--- config.mk ---
export PLATFORM = asap7
export DESIGN_NAME = dmem_port_arbiter_flat
export DESIGN_NICKNAME = d
export VERILOG_FILES = /design/src/rtl/dmem_port_arbiter_pkg.sv /design/src/rtl/dmem_port_arbiter_if.sv /design/src/rtl/dmem_port_arbiter_rr_pick2.sv /design/src/rtl/dmem_port_arbiter.sv /design/src/flat_wrapper.sv
export SDC_FILE = /design/constraint.sdc
export NUM_CORES = 1
export LEC_CHECK = 0
export BUFFER_PORTS_ARGS = -buffer_cell BUFx4_ASAP7_75t_R
export CORE_UTILIZATION = 30
export CORNER = BC
export DETAILED_ROUTE_END_ITERATION = 12
export PLACE_DENSITY = 0.65
export SLEW_MARGIN = 20
export SYNTH_ARGS = -nofsm -noshare
export SYNTH_HDL_FRONTEND = slang
export SYNTH_SLANG_ARGS = --single-unit
--- constraint.sdc ---
# times in ps, capacitances in fF
create_clock -name i_clk -period 420 [get_ports i_clk]
set_clock_uncertainty 5 [all_clocks]
set_input_delay 21 -clock i_clk [delete_from_list [all_inputs] [get_ports i_clk]]
set_output_delay 21 -clock i_clk [all_outputs]
set_load 0.5 [all_outputs]
--- src/rtl/dmem_port_arbiter_pkg.sv ---
// Shared types and constants for the data-memory port arbiter.
// Slot 0 is the older issue slot and slot 1 is the younger one.
`timescale 1ns/1ps
package dmem_port_arbiter_pkg;

    // Arbiter FSM states. The top keeps its state in a plain logic vector,
    // so these are also exported below as sized constants.
    typedef enum logic [0:0] {
        IDLE    = 1'b0,
        RD_WAIT = 1'b1
    } state_t;

    localparam logic [0:0] ST_IDLE    = IDLE;
    localparam logic [0:0] ST_RD_WAIT = RD_WAIT;

    // Longest memory read latency the counter can sequence.
    localparam int RD_LAT_MAX = 7;
    localparam int CNT_W      = 3;

    // Default bus widths of the core.
    localparam int DEF_AW = 32;
    localparam int DEF_DW = 32;

    // One LSU request as seen at the default widths of the core.
    typedef struct packed {
        logic              we;
        logic [DEF_AW-1:0] addr;
        logic [DEF_DW-1:0] wdata;
    } lsu_req_t;

    // Converts a slot index into its one-hot position on the 2-bit per-slot buses.
    function automatic logic [1:0] slot_onehot(input logic slot);
        return slot ? 2'b10 : 2'b01;
    endfunction

endpackage

--- src/rtl/dmem_port_arbiter_if.sv ---
// Bundle of the LSU request/response and memory-side signals of the arbiter.
// The slave modport is the arbiter's view; master is the core + memory view.
`timescale 1ns/1ps
interface dmem_port_arbiter_if #(
    parameter int AW = 32,
    parameter int DW = 32
);
    import dmem_port_arbiter_pkg::*;

    logic [1:0]         req_valid;
    logic [1:0]         req_we;
    logic [1:0][AW-1:0] req_addr;
    logic [1:0][DW-1:0] req_wdata;
    logic [1:0]         req_ready;

    logic [1:0]         resp_valid;
    logic [DW-1:0]      resp_rdata;

    logic               mem_en;
    logic               mem_we;
    logic [AW-1:0]      mem_addr;
    logic [DW-1:0]      mem_wdata;
    logic [DW-1:0]      mem_rdata;

    logic               busy;

    modport slave (
        input  req_valid, req_we, req_addr, req_wdata, mem_rdata,
        output req_ready, resp_valid, resp_rdata,
        output mem_en, mem_we, mem_addr, mem_wdata, busy
    );

    modport master (
        output req_valid, req_we, req_addr, req_wdata, mem_rdata,
        input  req_ready, resp_valid, resp_rdata,
        input  mem_en, mem_we, mem_addr, mem_wdata, busy
    );

endinterface

--- src/rtl/dmem_port_arbiter_rr_pick2.sv ---
// Two-way request picker: returns a one-hot grant among the valid slots.
// Ties go to slot 0 in fixed-priority mode, or to the slot that did not win
// last time in round-robin mode. Purely combinational.
`timescale 1ns/1ps
module rr_pick2
    import dmem_port_arbiter_pkg::*;
(
    input  logic [1:0] i_valid,
    input  logic       i_last,
    input  logic       i_rr_mode,
    output logic [1:0] o_grant
);

    // Pick a winner; a lone valid slot always wins regardless of history.
    always_comb begin
        o_grant = 2'b00;
        case (i_valid)
            2'b01:   o_grant = 2'b01;
            2'b10:   o_grant = 2'b10;
            2'b11:   o_grant = (i_rr_mode && !i_last) ? slot_onehot(1'b1) : slot_onehot(1'b0);
            default: o_grant = 2'b00;
        endcase
    end

endmodule

--- src/rtl/dmem_port_arbiter.sv ---
// Shares the single data-memory port between the two issue slots.
// Grants at most one load/store per cycle from IDLE. Stores complete with an
// ack the next cycle; loads park the arbiter in RD_WAIT for RD_LAT cycles,
// capture the memory data in the last one and return it the cycle after.
`timescale 1ns/1ps
module dmem_port_arbiter #(
    parameter int AW      = 32,
    parameter int DW      = 32,
    parameter int RD_LAT  = 1,
    parameter int RR_MODE = 0
) (
    input  logic                 i_clk,
    input  logic                 i_reset,
    dmem_port_arbiter_if.slave   io_bus
);
    import dmem_port_arbiter_pkg::*;

    // Out-of-range latencies are clamped so the counter can never wrap.
    localparam int LAT_EFF = (RD_LAT < 1) ? 1 :
                             ((RD_LAT > RD_LAT_MAX) ? RD_LAT_MAX : RD_LAT);
    localparam logic [CNT_W-1:0] LAT_INIT = CNT_W'(LAT_EFF);
    localparam logic [CNT_W-1:0] CNT_ONE  = CNT_W'(1);

    logic [0:0]       r_state;
    logic [CNT_W-1:0] r_cnt;
    logic             r_owner;
    logic             r_last_grant;
    logic [1:0]       r_resp_valid;
    logic [DW-1:0]    r_resp_rdata;
    logic [AW-1:0]    r_mem_addr;
    logic [DW-1:0]    r_mem_wdata;

    logic [1:0]       w_pick;
    logic [1:0]       w_grant;
    logic             w_idle;
    logic             w_accept;
    logic             w_win;
    logic             w_win_we;
    logic [AW-1:0]    w_win_addr;
    logic [DW-1:0]    w_win_wdata;
    logic             w_rd_done;

    rr_pick2 u_pick (
        .i_valid   (io_bus.req_valid),
        .i_last    (r_last_grant),
        .i_rr_mode (RR_MODE != 0),
        .o_grant   (w_pick)
    );

    // Qualify the picker with the FSM (only IDLE accepts, nothing while in reset)
    // and mux out the winning slot's request fields.
    always_comb begin
        w_idle      = (r_state == ST_IDLE) && !i_reset;
        w_grant     = w_idle ? w_pick : 2'b00;
        w_accept    = |w_grant;
        w_win       = w_grant[1];
        w_win_we    = io_bus.req_we[w_win];
        w_win_addr  = io_bus.req_addr[w_win];
        w_win_wdata = io_bus.req_wdata[w_win];
        w_rd_done   = (r_state == ST_RD_WAIT) && (r_cnt <= CNT_ONE);
    end

    assign io_bus.req_ready  = w_grant;
    assign io_bus.mem_en     = w_accept;
    assign io_bus.mem_we     = w_accept & w_win_we;
    assign io_bus.mem_addr   = w_accept ? w_win_addr  : r_mem_addr;
    assign io_bus.mem_wdata  = w_accept ? w_win_wdata : r_mem_wdata;
    assign io_bus.resp_valid = r_resp_valid;
    assign io_bus.resp_rdata = r_resp_rdata;
    assign io_bus.busy       = (r_state == ST_RD_WAIT);

    // FSM and latency counter: a granted load enters RD_WAIT and counts down to the capture cycle.
    always_ff @(posedge i_clk or posedge i_reset) begin
        if (i_reset) begin
            r_state <= ST_IDLE;
            r_cnt   <= '0;
            r_owner <= 1'b0;
        end else begin
            case (r_state)
                ST_IDLE: begin
                    if (w_accept && !w_win_we) begin
                        r_state <= ST_RD_WAIT;
                        r_cnt   <= LAT_INIT;
                        r_owner <= w_win;
                    end
                end
                ST_RD_WAIT: begin
                    r_cnt <= r_cnt - CNT_ONE;
                    if (w_rd_done) begin
                        r_state <= ST_IDLE;
                    end
                end
                default: begin
                    r_state <= ST_IDLE;
                end
            endcase
        end
    end

    // Remember the last winner for round-robin ties; slot 1 after reset so slot 0 goes first.
    always_ff @(posedge i_clk or posedge i_reset) begin
        if (i_reset) begin
            r_last_grant <= 1'b1;
        end else if (w_accept) begin
            r_last_grant <= w_win;
        end
    end

    // Hold the last driven address/data so the memory bus does not toggle on idle cycles.
    always_ff @(posedge i_clk or posedge i_reset) begin
        if (i_reset) begin
            r_mem_addr  <= '0;
            r_mem_wdata <= '0;
        end else if (w_accept) begin
            r_mem_addr  <= w_win_addr;
            r_mem_wdata <= w_win_wdata;
        end
    end

    // Response register: one-cycle pulse for a load completion or a store ack.
    // Loads and stores can never complete together because RD_WAIT blocks new grants.
    always_ff @(posedge i_clk or posedge i_reset) begin
        if (i_reset) begin
            r_resp_valid <= 2'b00;
            r_resp_rdata <= '0;
        end else if (w_rd_done) begin
            r_resp_valid <= slot_onehot(r_owner);
            r_resp_rdata <= io_bus.mem_rdata;
        end else if (w_accept && w_win_we) begin
            r_resp_valid <= w_grant;
            r_resp_rdata <= '0;
        end else begin
            r_resp_valid <= 2'b00;
        end
    end

endmodule

--- src/flat_wrapper.sv ---
// flat-port wrapper written by rule: the top's interface ports become plain ports
module dmem_port_arbiter_flat import dmem_port_arbiter_pkg::*;
#(
    parameter int AW      = 32,
    parameter int DW      = 32,
    parameter int RD_LAT  = 1,
    parameter int RR_MODE = 0
)
  (i_clk, i_reset, io_bus_req_valid, io_bus_req_we, io_bus_req_addr, io_bus_req_wdata, io_bus_mem_rdata, io_bus_req_ready, io_bus_resp_valid, io_bus_resp_rdata, io_bus_mem_en, io_bus_mem_we, io_bus_mem_addr, io_bus_mem_wdata, io_bus_busy);
  dmem_port_arbiter_if #(.AW(AW), .DW(DW)) io_bus_i ();
  input  logic i_clk;
  input  logic i_reset;
  input wire logic [$bits(io_bus_i.req_valid)-1:0] io_bus_req_valid;
  input wire logic [$bits(io_bus_i.req_we)-1:0] io_bus_req_we;
  input wire logic [$bits(io_bus_i.req_addr)-1:0] io_bus_req_addr;
  input wire logic [$bits(io_bus_i.req_wdata)-1:0] io_bus_req_wdata;
  input wire logic [$bits(io_bus_i.mem_rdata)-1:0] io_bus_mem_rdata;
  output wire logic [$bits(io_bus_i.req_ready)-1:0] io_bus_req_ready;
  output wire logic [$bits(io_bus_i.resp_valid)-1:0] io_bus_resp_valid;
  output wire logic [$bits(io_bus_i.resp_rdata)-1:0] io_bus_resp_rdata;
  output wire logic [$bits(io_bus_i.mem_en)-1:0] io_bus_mem_en;
  output wire logic [$bits(io_bus_i.mem_we)-1:0] io_bus_mem_we;
  output wire logic [$bits(io_bus_i.mem_addr)-1:0] io_bus_mem_addr;
  output wire logic [$bits(io_bus_i.mem_wdata)-1:0] io_bus_mem_wdata;
  output wire logic [$bits(io_bus_i.busy)-1:0] io_bus_busy;
  assign io_bus_i.req_valid = io_bus_req_valid;
  assign io_bus_i.req_we = io_bus_req_we;
  assign io_bus_i.req_addr = io_bus_req_addr;
  assign io_bus_i.req_wdata = io_bus_req_wdata;
  assign io_bus_i.mem_rdata = io_bus_mem_rdata;
  assign io_bus_req_ready = io_bus_i.req_ready;
  assign io_bus_resp_valid = io_bus_i.resp_valid;
  assign io_bus_resp_rdata = io_bus_i.resp_rdata;
  assign io_bus_mem_en = io_bus_i.mem_en;
  assign io_bus_mem_we = io_bus_i.mem_we;
  assign io_bus_mem_addr = io_bus_i.mem_addr;
  assign io_bus_mem_wdata = io_bus_i.mem_wdata;
  assign io_bus_busy = io_bus_i.busy;
  dmem_port_arbiter #(.AW(AW), .DW(DW), .RD_LAT(RD_LAT), .RR_MODE(RR_MODE)) u_core (.i_clk(i_clk), .i_reset(i_reset), .io_bus(io_bus_i));
endmodule
==> parameters.txt <==
Parameter                              Value

Global route
  Largest net degree at the start of global routing ... approximately 110
  Number of global-route vias before repair ... 6657
  Total routing usage reported by global routing ... 8.40%
  Wire length of the first global-routing pass ... 3.30 mm
  Remaining Overflow, GRT ... 0

Worst hold path
  Worst hold path type ... primary input to flop

Timing
  Final setup violation count ... 0
  Number of pins with negative max-slew slack in the final report ... 0
  Unrepaired setup endpoints after global routing ... no
  Aggregate negative setup slack ... 0 ps
  Worst Max-Slew Pin Slew ... between 150 and 200 ps
  Minimum clock period ... between 300 and 400 ps
  Remaining max-slew budget at the tightest pin ... 39.3%
  Maximum clock frequency ... 2.73 GHz
  Hold Vio Cnt, Final ... 0
  Ratio of final minimum period to clock period ... 87.1%

Critical path
  Setup crit end ... io_bus_mem_addr[30]
  R2R depth ... 6
  Worst reg-to-reg setup slack ... 141 ps
  CP endpoint kind ... primary output
  Worst Path Max Fanout ... 44
  Required time worst endpoint ... approximately 390 ps
  Startpoint of the most critical register-to-register path ... u_core.io_bus.busy
  Critical Path Start ... u_core.io_bus.busy
  Crit start category ... flop
  R2R Path End ... u_core.r_mem_addr[28]
  Crit path kind ... flop to primary output
  Data arrival time of the worst path ... about 340 ps

Layout
  Most used cells in the layout excluding fill and tap cells ... BUFx4_ASAP7_75t_R (277), BUFx2_ASAP7_75t_R (200), INVx1_ASAP7_75t_R (104)
  Antenna diode count ... 0
  Post-route core utilization ... 51.1%
  Combined flip-flop and latch cell area ... 39.0 sq um
  Share of post-route cells with drive strength above 1 ... 58.4%
  Area of the multi-input gates ... about 25 sq um
  Number of filler instances in the final layout ... approximately 1200
  Post-layout net count ... 1183
  Area added between synthesis and finish ... 67.8%
  Most common library cell in the layout ignoring fill and taps ... BUFx4_ASAP7_75t_R

Detailed routing
  DRC errors left ... 0
  Highest signal layer in the routed design ... M5
  Routed wire per std cell ... 1.94 um
  M4 wire len ... 208 um
  M3 WL post-DR ... 1.06 mm
  Avg Vias per Cell ... 6.17
  Post-detailed-route count of antenna-violating nets ... 0
  Initial DRT Pass Iterations ... 4
  Total number of vias ... 7007
  Detailed-route wire length ... 2.21 mm
  First DRT Iteration DRCs ... 158
  Wire length on M2 ... 718 um

Logic synthesis
  Top flip-flop cell by instance count after synthesis ... DFFASRHQNx1_ASAP7_75t_R
  Synth warnings ... 1
  Cells after synthesis ... ~470
  Ys async rst share ... 100%
  Library cells used by synthesis ... 26
  Dominant cells by area after synthesis ... DFFASRHQNx1_ASAP7_75t_R (54%), AO221x1_ASAP7_75t_R (13%), OA21x2_ASAP7_75t_R (9.1%)
  Post-synth design cell area ... 72.6 sq um
  Synthesis-stage register bit count ... slightly above 100
  Part of the Yosys area used for sequential elements ... between 50% and 60%
  Yosys top cell area share ... 53.8%
  Top cell type by total area after synthesis ... DFFASRHQNx1_ASAP7_75t_R
  Post-Syn Area per Cell ... 0.155 sq um

Clock tree
  Clock-pin transition on the worst setup and hold timing paths ... 24 ps
  Clk Latency, worst-skew pair ... 50 ps
  Setup Fix Bufs, Post-CTS ... 0
  CTS tree ... done
  Cts bufs inserted ... 9
  Resize count post-CTS ... 0
  CTS hold repair buffers ... 188
  Buffer levels on the longest clock path ... 2
  H-Tree Level Count ... 3
  CTS sink cnt ... 103
  Clk Tree Root Cell ... BUFx4_ASAP7_75t_R

Die
  Core footprint ... 239 sq um
  Standard-cell row count ... 57
  X dimension of the die ... ~18 um
  Number of ports placed on the die boundary ... ~270
  Initial core utilization ... 30.4%
  Height of the die ... 17.6 um
  Die Outline Area ... roughly 310 sq um

Power and ir drop
  Power per unit of standard cell area ... 13600 mW/mm^2
  Total leakage power ... ~63 nW
  Max VDD drop ... 4010 uV

Place
  HPWL reported at the end of detailed placement ... 1.51 mm
  Port Buf Inserts ... 268
  Weighted congestion at the end of routability-driven global placement ... 0.554

Run status
  Result of the run ... finished clean

Job
  Max-cap viol count ... 0
-- cell type report --
class                      instances  area share (%)
timing repair buffer             474            35.0
tie                              103            3.70
inverter                         107            3.89
tap                              114            2.73
sequential                       103            32.1
multi-input combinational        219            20.8
clock buffer                      10           0.946
clock inverter                     6           0.838
-- worst max-delay path: stages, from the launching register on --
cell	delay [ps]
DFFASRHQNx1_ASAP7_75t_R	59
INVx3_ASAP7_75t_R	17
OR4x1_ASAP7_75t_R	69
BUFx6f_ASAP7_75t_R	37
AO221x1_ASAP7_75t_R	32
BUFx2_ASAP7_75t_R	14
OA21x2_ASAP7_75t_R	13
BUFx4_ASAP7_75t_R	19
-- worst min-delay path by stage --
stage,start,end,slack [ps],cells past startpoint
2_1_floorplan,io_bus_req_we[1],u_core.r_owner,10,1
3_3_place_gp,io_bus_req_we[1],u_core.r_owner,30,2
3_5_place_dp,io_bus_req_we[1],u_core.r_owner,30,2
4_1_cts,io_bus_req_wdata[4],u_core.r_mem_wdata[4],-5,3
5_1_grt,io_bus_req_valid[0],u_core.io_bus.resp_valid[0],2,3
6_report,io_bus_req_valid[0],u_core.io_bus.resp_valid[0],3,3
-- flip-flops by register name, summed over array words and instances, names as in the netlist --
signal,count
u_core.r_mem_addr,32
u_core.io_bus.busy,1
u_core.r_cnt,3
u_core.r_mem_wdata,32
u_core.io_bus.resp_valid,2
u_core.io_bus.resp_rdata,32
u_core.r_owner,1
-- routing by layer --
| layer | track usage [%] | up-vias |
|---|---|---|
| M1 | - | 2599 |
| M2 | 16.6 | 3717 |
| M3 | 17.0 | 488 |
| M4 | 2.67 | 203 |
| M5 | 5.10 | 0 |
| M6 | 0 | 0 |
| M7 | 0 | - |
-- power by group --
part	total [mW]	switching [mW]	leakage (nW)	internal [mW]
logic	0.801	0.279	48.8	0.522
registers	0.640	0.0778	12.3	0.562
clock network	0.219	0.139	1.38	0.0796
-- cells by family after synthesis --
| logic type | after synthesis | synth area share [%] |
|---|---|---|
| xor+xnor | 2 | 0.442 |
| buf+inv | 145 | 11.4 |
| other cells | 1 | 0.0603 |
| compound gates | 169 | 28.4 |
| simple gates | 48 | 5.91 |
| flops | 103 | 53.8 |
-- synthesized netlist by cell type (2+ instances only) --
library cell             number
INVx1_ASAP7_75t_R           106
DFFASRHQNx1_ASAP7_75t_R     103
OA21x2_ASAP7_75t_R           65
AO221x1_ASAP7_75t_R          64
NAND2x1_ASAP7_75t_R          34
OA211x2_ASAP7_75t_R          32
BUFx2_ASAP7_75t_R            15
BUFx3_ASAP7_75t_R            15
BUFx6f_ASAP7_75t_R            7
AND3x1_ASAP7_75t_R            5
AND2x2_ASAP7_75t_R            4
AO21x1_ASAP7_75t_R            2
AO32x1_ASAP7_75t_R            2
NOR2x1_ASAP7_75t_R            2
-- through the flow --
step	hold WS (ps)	instances	worst slack, ps	power, mW	instance area (sq um)
after floorplan	10.4	570	45.8	1.06	77.0
after global placement	30.0	920	135	1.39	105
after detailed placement	30.3	920	132	1.39	105
after CTS	-5.19	1124	62.2	1.66	121
after global routing	1.55	1136	43.5	1.72	122
final	3.18	1136	54.2	1.66	122
Power figures use the tool's default switching activity.
